### src/rtl/board_pixel_renderer_if.sv
`default_nettype none
// ============================================================================
// Module      : board_pixel_renderer_if
// Description : Board colour RAM read port. The renderer drives the address
//               and the RAM returns the cell colour one cycle later.
// Revision    : 1.0 - initial release
// ============================================================================
interface board_pixel_renderer_if #(
  parameter int ADDR_W = 8
);
  logic [ADDR_W-1:0] board_addr;
  logic [2:0]        board_color;

  modport master (output board_addr, input board_color);
  modport slave  (input board_addr, output board_color);
endinterface
`default_nettype wire

### src/rtl/board_pixel_renderer.sv
`default_nettype none
// ============================================================================
// Module      : board_pixel_renderer
// Description : Three-stage Tetris pixel renderer. Maps (DrawX, DrawY) to RGB
//               from the locked-board RAM, the active piece cells and a
//               frame-counted line-clear flash.
// Revision    : 1.0 - initial release
// ============================================================================
module board_pixel_renderer #(
  parameter int COLS         = 12,
  parameter int ROWS         = 18,
  parameter int SQ           = 26,
  parameter int X0           = 160,
  parameter int NUM_BLOCKS   = 4,
  parameter int FLASH_FRAMES = 8,
  parameter int ADDR_W       = 8
) (
  input  wire logic                    Clk,
  input  wire logic                    Reset,
  input  wire logic [9:0]              DrawX,
  input  wire logic [9:0]              DrawY,
  input  wire logic                    pixel_valid,
  input  wire logic                    frame_start,
  input  wire logic [4*NUM_BLOCKS-1:0] block_x,
  input  wire logic [5*NUM_BLOCKS-1:0] block_y,
  input  wire logic [2:0]              piece_color,
  board_pixel_renderer_if.master       ram,
  input  wire logic [ROWS-1:0]         clear_rows,
  input  wire logic                    clear_start,
  output logic                         flash_done,
  output logic [7:0]                   Red,
  output logic [7:0]                   Green,
  output logic [7:0]                   Blue
);

  localparam int X_END = X0 + COLS * SQ;
  localparam int Y_END = ROWS * SQ;
  localparam int OFF_W = (SQ > 1) ? $clog2(SQ) : 1;
  localparam int CNT_W = $clog2(FLASH_FRAMES);
  localparam int MUL_W = (ADDR_W > 10) ? ADDR_W : 10;

  typedef enum logic [2:0] {
    CLS_BLANK  = 3'd0,
    CLS_BORDER = 3'd1,
    CLS_FLASH  = 3'd2,
    CLS_GRID   = 3'd3,
    CLS_EMPTY  = 3'd4,
    CLS_PAL    = 3'd5
  } pix_class_t;

  typedef enum logic [1:0] {
    ST_IDLE  = 2'd0,
    ST_FLASH = 2'd1,
    ST_DONE  = 2'd2
  } state_t;

  // ---------------- Stage 0: pixel to cell coordinates ----------------
  logic              w_in_board;
  logic [9:0]        w_dx;
  logic [3:0]        w_col;
  logic [4:0]        w_row;
  logic [OFF_W-1:0]  w_ox;
  logic [OFF_W-1:0]  w_oy;
  logic [ADDR_W-1:0] w_addr;

  // Board hit test, cell split and RAM address (zero outside the board)
  always_comb begin
    w_in_board = (32'(DrawX) >= 32'(X0)) && (32'(DrawX) < 32'(X_END)) &&
                 (32'(DrawY) < 32'(Y_END));
    w_dx   = DrawX - 10'(X0);
    w_col  = 4'(w_dx / 10'(SQ));
    w_ox   = OFF_W'(w_dx % 10'(SQ));
    w_row  = 5'(DrawY / 10'(SQ));
    w_oy   = OFF_W'(DrawY % 10'(SQ));
    w_addr = '0;
    if (w_in_board) begin
      w_addr = ADDR_W'(MUL_W'(w_row) * MUL_W'(COLS) + MUL_W'(w_col));
    end
  end

  assign ram.board_addr = w_addr;

  // ---------------- Stage 1 registers ----------------
  logic             s1_valid_q;
  logic             s1_in_board_q;
  logic [3:0]       s1_col_q;
  logic [4:0]       s1_row_q;
  logic [OFF_W-1:0] s1_ox_q;
  logic [OFF_W-1:0] s1_oy_q;

  // Capture cell coordinates alongside the RAM read in flight
  always_ff @(posedge Clk or posedge Reset) begin
    if (Reset) begin
      s1_valid_q    <= 1'b0;
      s1_in_board_q <= 1'b0;
      s1_col_q      <= '0;
      s1_row_q      <= '0;
      s1_ox_q       <= '0;
      s1_oy_q       <= '0;
    end else begin
      s1_valid_q    <= pixel_valid;
      s1_in_board_q <= w_in_board;
      s1_col_q      <= w_col;
      s1_row_q      <= w_row;
      s1_ox_q       <= w_ox;
      s1_oy_q       <= w_oy;
    end
  end

  // ---------------- Flash FSM ----------------
  state_t            state_q, state_d;
  logic [ROWS-1:0]   mask_q, mask_d;
  logic [CNT_W-1:0]  cnt_q, cnt_d;

  // Flash controller state, mask and frame counter
  always_ff @(posedge Clk or posedge Reset) begin
    if (Reset) begin
      state_q <= ST_IDLE;
      mask_q  <= '0;
      cnt_q   <= '0;
    end else begin
      state_q <= state_d;
      mask_q  <= mask_d;
      cnt_q   <= cnt_d;
    end
  end

  // Next-state logic; the empty-mask decision is made on the latched mask,
  // which is why a zero-row clear completes two cycles after clear_start
  always_comb begin
    state_d    = state_q;
    mask_d     = mask_q;
    cnt_d      = cnt_q;
    flash_done = 1'b0;
    case (state_q)
      ST_IDLE: begin
        if (clear_start) begin
          mask_d  = clear_rows;
          cnt_d   = '0;
          state_d = ST_FLASH;
        end
      end
      ST_FLASH: begin
        if (mask_q == '0) begin
          state_d = ST_DONE;
        end else if (frame_start) begin
          if (cnt_q == CNT_W'(FLASH_FRAMES - 1)) begin
            state_d = ST_DONE;
          end else begin
            cnt_d = cnt_q + 1'b1;
          end
        end
      end
      ST_DONE: begin
        flash_done = 1'b1;
        mask_d     = '0;
        cnt_d      = '0;
        state_d    = ST_IDLE;
      end
      default: state_d = ST_IDLE;
    endcase
  end

  // ---------------- Stage 2: colour class resolution ----------------
  logic [NUM_BLOCKS-1:0] w_blk_hit;
  logic                  w_row_hit;
  logic                  w_phase;

  for (genvar gi = 0; gi < NUM_BLOCKS; gi++) begin : g_blk
    assign w_blk_hit[gi] = (block_x[4*gi +: 4] == s1_col_q) &&
                           (block_y[5*gi +: 5] == s1_row_q);
  end

  assign w_row_hit = |(mask_q & (ROWS'(1) << s1_row_q));
  assign w_phase   = (state_q == ST_FLASH) && cnt_q[0];

  pix_class_t s2_cls_q, s2_cls_d;
  logic [2:0] s2_idx_q, s2_idx_d;

  // Priority resolution: blank, border, flash, piece, board, grid, empty
  always_comb begin
    s2_cls_d = CLS_EMPTY;
    s2_idx_d = '0;
    if (!s1_valid_q) begin
      s2_cls_d = CLS_BLANK;
    end else if (!s1_in_board_q) begin
      s2_cls_d = CLS_BORDER;
    end else if (w_row_hit && w_phase) begin
      s2_cls_d = CLS_FLASH;
    end else if (|w_blk_hit) begin
      s2_cls_d = CLS_PAL;
      s2_idx_d = piece_color;
    end else if (ram.board_color != 3'd0) begin
      s2_cls_d = CLS_PAL;
      s2_idx_d = ram.board_color;
    end else if ((s1_ox_q == '0) || (s1_oy_q == '0)) begin
      s2_cls_d = CLS_GRID;
    end
  end

  // Register the resolved class and palette index
  always_ff @(posedge Clk or posedge Reset) begin
    if (Reset) begin
      s2_cls_q <= CLS_BLANK;
      s2_idx_q <= '0;
    end else begin
      s2_cls_q <= s2_cls_d;
      s2_idx_q <= s2_idx_d;
    end
  end

  // ---------------- Stage 3: palette lookup ----------------
  logic [23:0] rgb_d, rgb_q;

  // Fixed palette translation of class/index to 24-bit colour
  always_comb begin
    rgb_d = 24'h000000;
    case (s2_cls_q)
      CLS_BORDER: rgb_d = 24'hFF5500;
      CLS_FLASH:  rgb_d = 24'hFFFFFF;
      CLS_GRID:   rgb_d = 24'h202020;
      CLS_PAL: begin
        case (s2_idx_q)
          3'd1:    rgb_d = 24'h00FFFF;
          3'd2:    rgb_d = 24'hFFFF00;
          3'd3:    rgb_d = 24'hA000F0;
          3'd4:    rgb_d = 24'h00FF00;
          3'd5:    rgb_d = 24'hFF0000;
          3'd6:    rgb_d = 24'h0000FF;
          3'd7:    rgb_d = 24'hFF8000;
          default: rgb_d = 24'h000000;
        endcase
      end
      default: rgb_d = 24'h000000;
    endcase
  end

  // Output colour register
  always_ff @(posedge Clk or posedge Reset) begin
    if (Reset) begin
      rgb_q <= '0;
    end else begin
      rgb_q <= rgb_d;
    end
  end

  assign Red   = rgb_q[23:16];
  assign Green = rgb_q[15:8];
  assign Blue  = rgb_q[7:0];

endmodule
`default_nettype wire

### src/flat_wrapper.sv
// flat-port wrapper written by rule: the top's interface ports become plain ports
module board_pixel_renderer_flat 
#(
  parameter int COLS         = 12,
  parameter int ROWS         = 18,
  parameter int SQ           = 26,
  parameter int X0           = 160,
  parameter int NUM_BLOCKS   = 4,
  parameter int FLASH_FRAMES = 8,
  parameter int ADDR_W       = 8
)
  (Clk, Reset, DrawX, DrawY, pixel_valid, frame_start, block_x, block_y, piece_color, clear_rows, clear_start, flash_done, Red, Green, Blue, ram_board_addr, ram_board_color);
  board_pixel_renderer_if #(.ADDR_W(ADDR_W)) ram_i ();
  input  wire logic Clk;
  input  wire logic Reset;
  input  wire logic [9:0] DrawX;
  input  wire logic [9:0] DrawY;
  input  wire logic pixel_valid;
  input  wire logic frame_start;
  input  wire logic [4*NUM_BLOCKS-1:0] block_x;
  input  wire logic [5*NUM_BLOCKS-1:0] block_y;
  input  wire logic [2:0] piece_color;
  input  wire logic [ROWS-1:0] clear_rows;
  input  wire logic clear_start;
  output logic flash_done;
  output logic [7:0] Red;
  output logic [7:0] Green;
  output logic [7:0] Blue;
  output wire logic [$bits(ram_i.board_addr)-1:0] ram_board_addr;
  input wire logic [$bits(ram_i.board_color)-1:0] ram_board_color;
  assign ram_board_addr = ram_i.board_addr;
  assign ram_i.board_color = ram_board_color;
  board_pixel_renderer #(.COLS(COLS), .ROWS(ROWS), .SQ(SQ), .X0(X0), .NUM_BLOCKS(NUM_BLOCKS), .FLASH_FRAMES(FLASH_FRAMES), .ADDR_W(ADDR_W)) u_core (.Clk(Clk), .Reset(Reset), .DrawX(DrawX), .DrawY(DrawY), .pixel_valid(pixel_valid), .frame_start(frame_start), .block_x(block_x), .block_y(block_y), .piece_color(piece_color), .ram(ram_i), .clear_rows(clear_rows), .clear_start(clear_start), .flash_done(flash_done), .Red(Red), .Green(Green), .Blue(Blue));
endmodule
### config.mk
export PLATFORM = ihp-sg13g2
export DESIGN_NAME = board_pixel_renderer_flat
export DESIGN_NICKNAME = d
export VERILOG_FILES = /design/src/rtl/board_pixel_renderer_if.sv /design/src/rtl/board_pixel_renderer.sv /design/src/flat_wrapper.sv
export SDC_FILE = /design/constraint.sdc
export NUM_CORES = 1
export LEC_CHECK = 0
export ABC_AREA = 1
export BUFFER_PORTS_ARGS = -buffer_cell sg13g2_buf_2
export CAP_MARGIN = 20
export CORE_UTILIZATION = 55
export DETAILED_ROUTE_END_ITERATION = 7
export GPL_ROUTABILITY_DRIVEN = 1
export PLACE_DENSITY_LB_ADDON = 0.15
export SYNTH_ARGS = -nofsm -noshare
export SYNTH_HDL_FRONTEND = slang
export SYNTH_SLANG_ARGS = --single-unit
export TNS_END_PERCENT = 1
### constraint.sdc
create_clock -name Clk -period 4 [get_ports Clk]
set_clock_uncertainty 0.05 [all_clocks]
set_input_delay 0.6 -clock Clk [delete_from_list [all_inputs] [get_ports Clk]]
set_output_delay 0.6 -clock Clk [all_outputs]
set_load 0.02 [all_outputs]
==> flow_summary.toml <==
[status]
outcome = "finished with violations"
failed_checks = "fanout limit, setup timing"

[route]
wire_per_inst_um = 23.0
drtIter0Drc = 419
drc = 0
drtPass1Iterations = 5
viasPerCell = 5.93
ant_nets = 0
vias = 4527
routed_wl_mm = 17.6

[sta]
worst_pin_slew_ns = 0.298
fin_ws_ns = -0.156
setup_viol = 6
rsz0062_at_grt = "yes"
post-route-period-util_pct = 104
min_period_ns = 4.16
drv_slew = 0
fmax_mhz = 241
drv_fanout = 1
max_slew_margin_pct = 88.1
hold_violations = 0

[clock_tree]
cts_made_buffers = 17
cts_tree = "built"
cts_sinks = 60
insertion_delay_ns = 0.33
cts_root_buf = "buf_4"
clockBufferDepth = 2
cts_hold_buf = 0
htree_levels = 4
path_clk_slew_ns = 0.03

[critical_path]
critPathMaxFanout = 5
cp-startpoint = "DrawY[6]"
max_stage_delay_ns = 0.19
setup.worst_path.class = "input pin to output pin"
worstSetupStartpointType = "input pin"
cp-endpoint = "ram_board_addr[6]"
r2r_cells = 11
rr_endpoint = "u_core.s2_cls_q[1]"
crit_slowest_cell = "xor2_1"
crit_top_cell = "nand3_1"
reg2reg_slack_ns = 2.42
cp.required_ns = 3.35
worstPathArrival_ns = 3.51
endpoint_kind = "output pin"
r2r-start = "u_core.s1_row_q[2]"

[synthesis]
synth_seq_cells = 60
ys_types = 26
synth_area_leaders = "dfrbpq_1, nand2_1, nand3_1"
synth-seq-area-share_pct = 39.0
syn_inst = 581
avgSynthCellArea_um2 = 13.0
synthesis.area_um2 = 7530
syn-num-nets = 666
yosysTopAreaCell = "dfrbpq_1"
synth_top_area_share_pct = 39.0
ys.warnings.count = 1

[floorplan]
placementRows = 30
die_area_um2 = 23100
ios = 118
core_area_um2 = 13200
die_y_um = 152
die-width_um = 152
initial_core_util_pct = 57.0
tap_cells = 0

[power_and_ir_drop]
internal-power_mw = 1.70
switching_share_pct = 30.3
p_comb_share_pct = 34.8
clkPwrFrac_pct = 19.1
p_switching_mw = 0.740
seq_power_share_pct = 46.1
p_leak_nw = 290
ir_drop_mv = 3.41
powerDensity_nw_per_um2 = 253

[finish]
drive_gt1_share_pct = 26.4
final_util_pct = 72.9
diodes = 0
nNetsFinal = 847
fillers = 636
stdcell_count = 764
syn_to_final_growth_pct = 28.0

[grt]
grt_max_degree = 17
grt_usage_pct = 9.50
grt_pass1_wl_mm = 25.4
grt-ovfl-total = 0
grt_pass1_vias = 3973
antenna_found_initial = 0

[min_path]
hold_class = "flip-flop to flip-flop"

[placement]
dp.cells = 692
portBuffers = 117
dp_hpwl_mm = 13.3
gp_congestion = 0.601

[run]
drv_cap = 0
[power by group through the flow]
stage | logic [mW] | clock network, mW | registers, mW
6_report | 0.850 | 0.467 | 1.13
5_1_grt | 0.937 | 0.504 | 1.14
4_1_cts | 0.744 | 0.475 | 1.13
3_5_place_dp | 0.734 | 0 | 1.13
3_3_place_gp | 0.707 | 0 | 1.13
2_1_floorplan | 0.568 | 0 | 1.10
[layout by cell type, fill, tap and decap left out, drive strengths merged, types with 10 or more instances in the layout]
cell type | netlist | layout
nand3 | 55 | 55
a21oi | 37 | 37
inv | 99 | 103
dfrbpq | 60 | 60
nand2b | 17 | 17
xor2 | 23 | 23
nand4 | 10 | 10
nor3 | 21 | 21
nand2 | 110 | 110
buf | 22 | 201
nor2 | 27 | 27
nor4 | 12 | 12
xnor2 | 22 | 22
o21ai | 37 | 37
[synth_stat cells]
library cell,number
xor2_1,23
a21oi_1,33
dfrbpq_1,60
nor2b_1,9
nand2b_1,17
inv_2,7
inv_4,1
a22oi_1,7
or4_1,1
a21oi_2,4
xnor2_1,22
nand2_2,37
nand3_1,55
nor3_1,21
and2_2,1
and2_1,6
nor4_1,12
inv_1,91
a221oi_1,4
buf_1,22
nor2_2,3
nand4_1,10
nor2_1,24
a21o_1,1
o21ai_1,37
nand2_1,73
[worst max-delay path: cells and delay by family]
kind / cells / cell delay [ns]
buf+inv: 6 / 0.45
simple gates: 19 / 1.82
compound gates: 3 / 0.29
xor+xnor: 2 / 0.34
[how the worst min path moves through the flow]
stage                         endpoint               from  slack, ns  depth (start not counted)
floorplan           u_core.s2_cls_q[0]  u_core.s1_valid_q       0.20                          2
global placement    u_core.s2_cls_q[0]  u_core.s1_valid_q       0.21                          2
detailed placement  u_core.s2_cls_q[0]  u_core.s1_valid_q       0.21                          2
CTS                 u_core.s2_cls_q[0]  u_core.s1_valid_q       0.22                          2
global route        u_core.s2_cls_q[0]  u_core.s1_valid_q       0.25                          2
finish              u_core.s2_cls_q[0]  u_core.s1_valid_q       0.22                          2
[per-layer routing]
layer   global-route usage (%)  wire (um)  up-vias
Metal5                       0          0        -
Metal4                   0.550       1310        0
Metal3                    12.9       6600      236
Metal2                    26.4       9650     1997
Metal1                       -          -     2294
[state kept, by name (all words and copies together), names as in the netlist]
register              flops
u_core.s1_row_q           5
u_core.s1_in_board_q      1
u_core.s2_cls_q           3
u_core.s1_ox_q            5
u_core.mask_q            18
u_core.rgb_q             10
u_core.state_q            2
u_core.s2_idx_q           3
u_core.s1_valid_q         1
u_core.s1_oy_q            5
u_core.cnt_q              3
u_core.s1_col_q           4
[kinds of logic (layout without fill, tap and decap cells)]
group | count (synthesis) | count (layout) | share of synthesized area, %
and+or+nand+nor | 269 | 269 | 31.6
buffers and inverters | 121 | 304 | 9.51
AOI/OAI and AO/OA | 86 | 86 | 11.1
DFF | 60 | 60 | 39.0
xor gates and xnor gates | 45 | 45 | 8.67
[timing repair]
action | CTS | global route
resized for setup | 0 | 32
pin swaps | 4 | 36
setup buffers | 3 | 49
endpoints found under the setup margin | 3 | 7
[final cells by class]
type,instances,area (um2),area share (%)
Timing Repair Buffer,184,1770,18.4
Inverter,99,586,6.08
Sequential cell,60,2940,30.5
Multi-Input combinational cell,400,3930,40.8
Clock buffer,17,392,4.06
Clock inverter,4,21.8,0.226
[per-stage QoR]
step                hold slack (ns)  setup WS, ns  total power [mW]  setup TNS [ns]  area (um2)
finish                        0.220        -0.156              2.44          -0.581        9640
CTS                           0.221       -0.0231              2.35         -0.0231        8990
detailed placement            0.212       -0.0579              1.87          -0.158        8550
global placement              0.210        0.0932              1.84               0        8550
global route                  0.247        -0.339              2.58           -1.82        9640
floorplan                     0.196         0.430              1.67               0        7530
(Power assumes the default switching activity.)
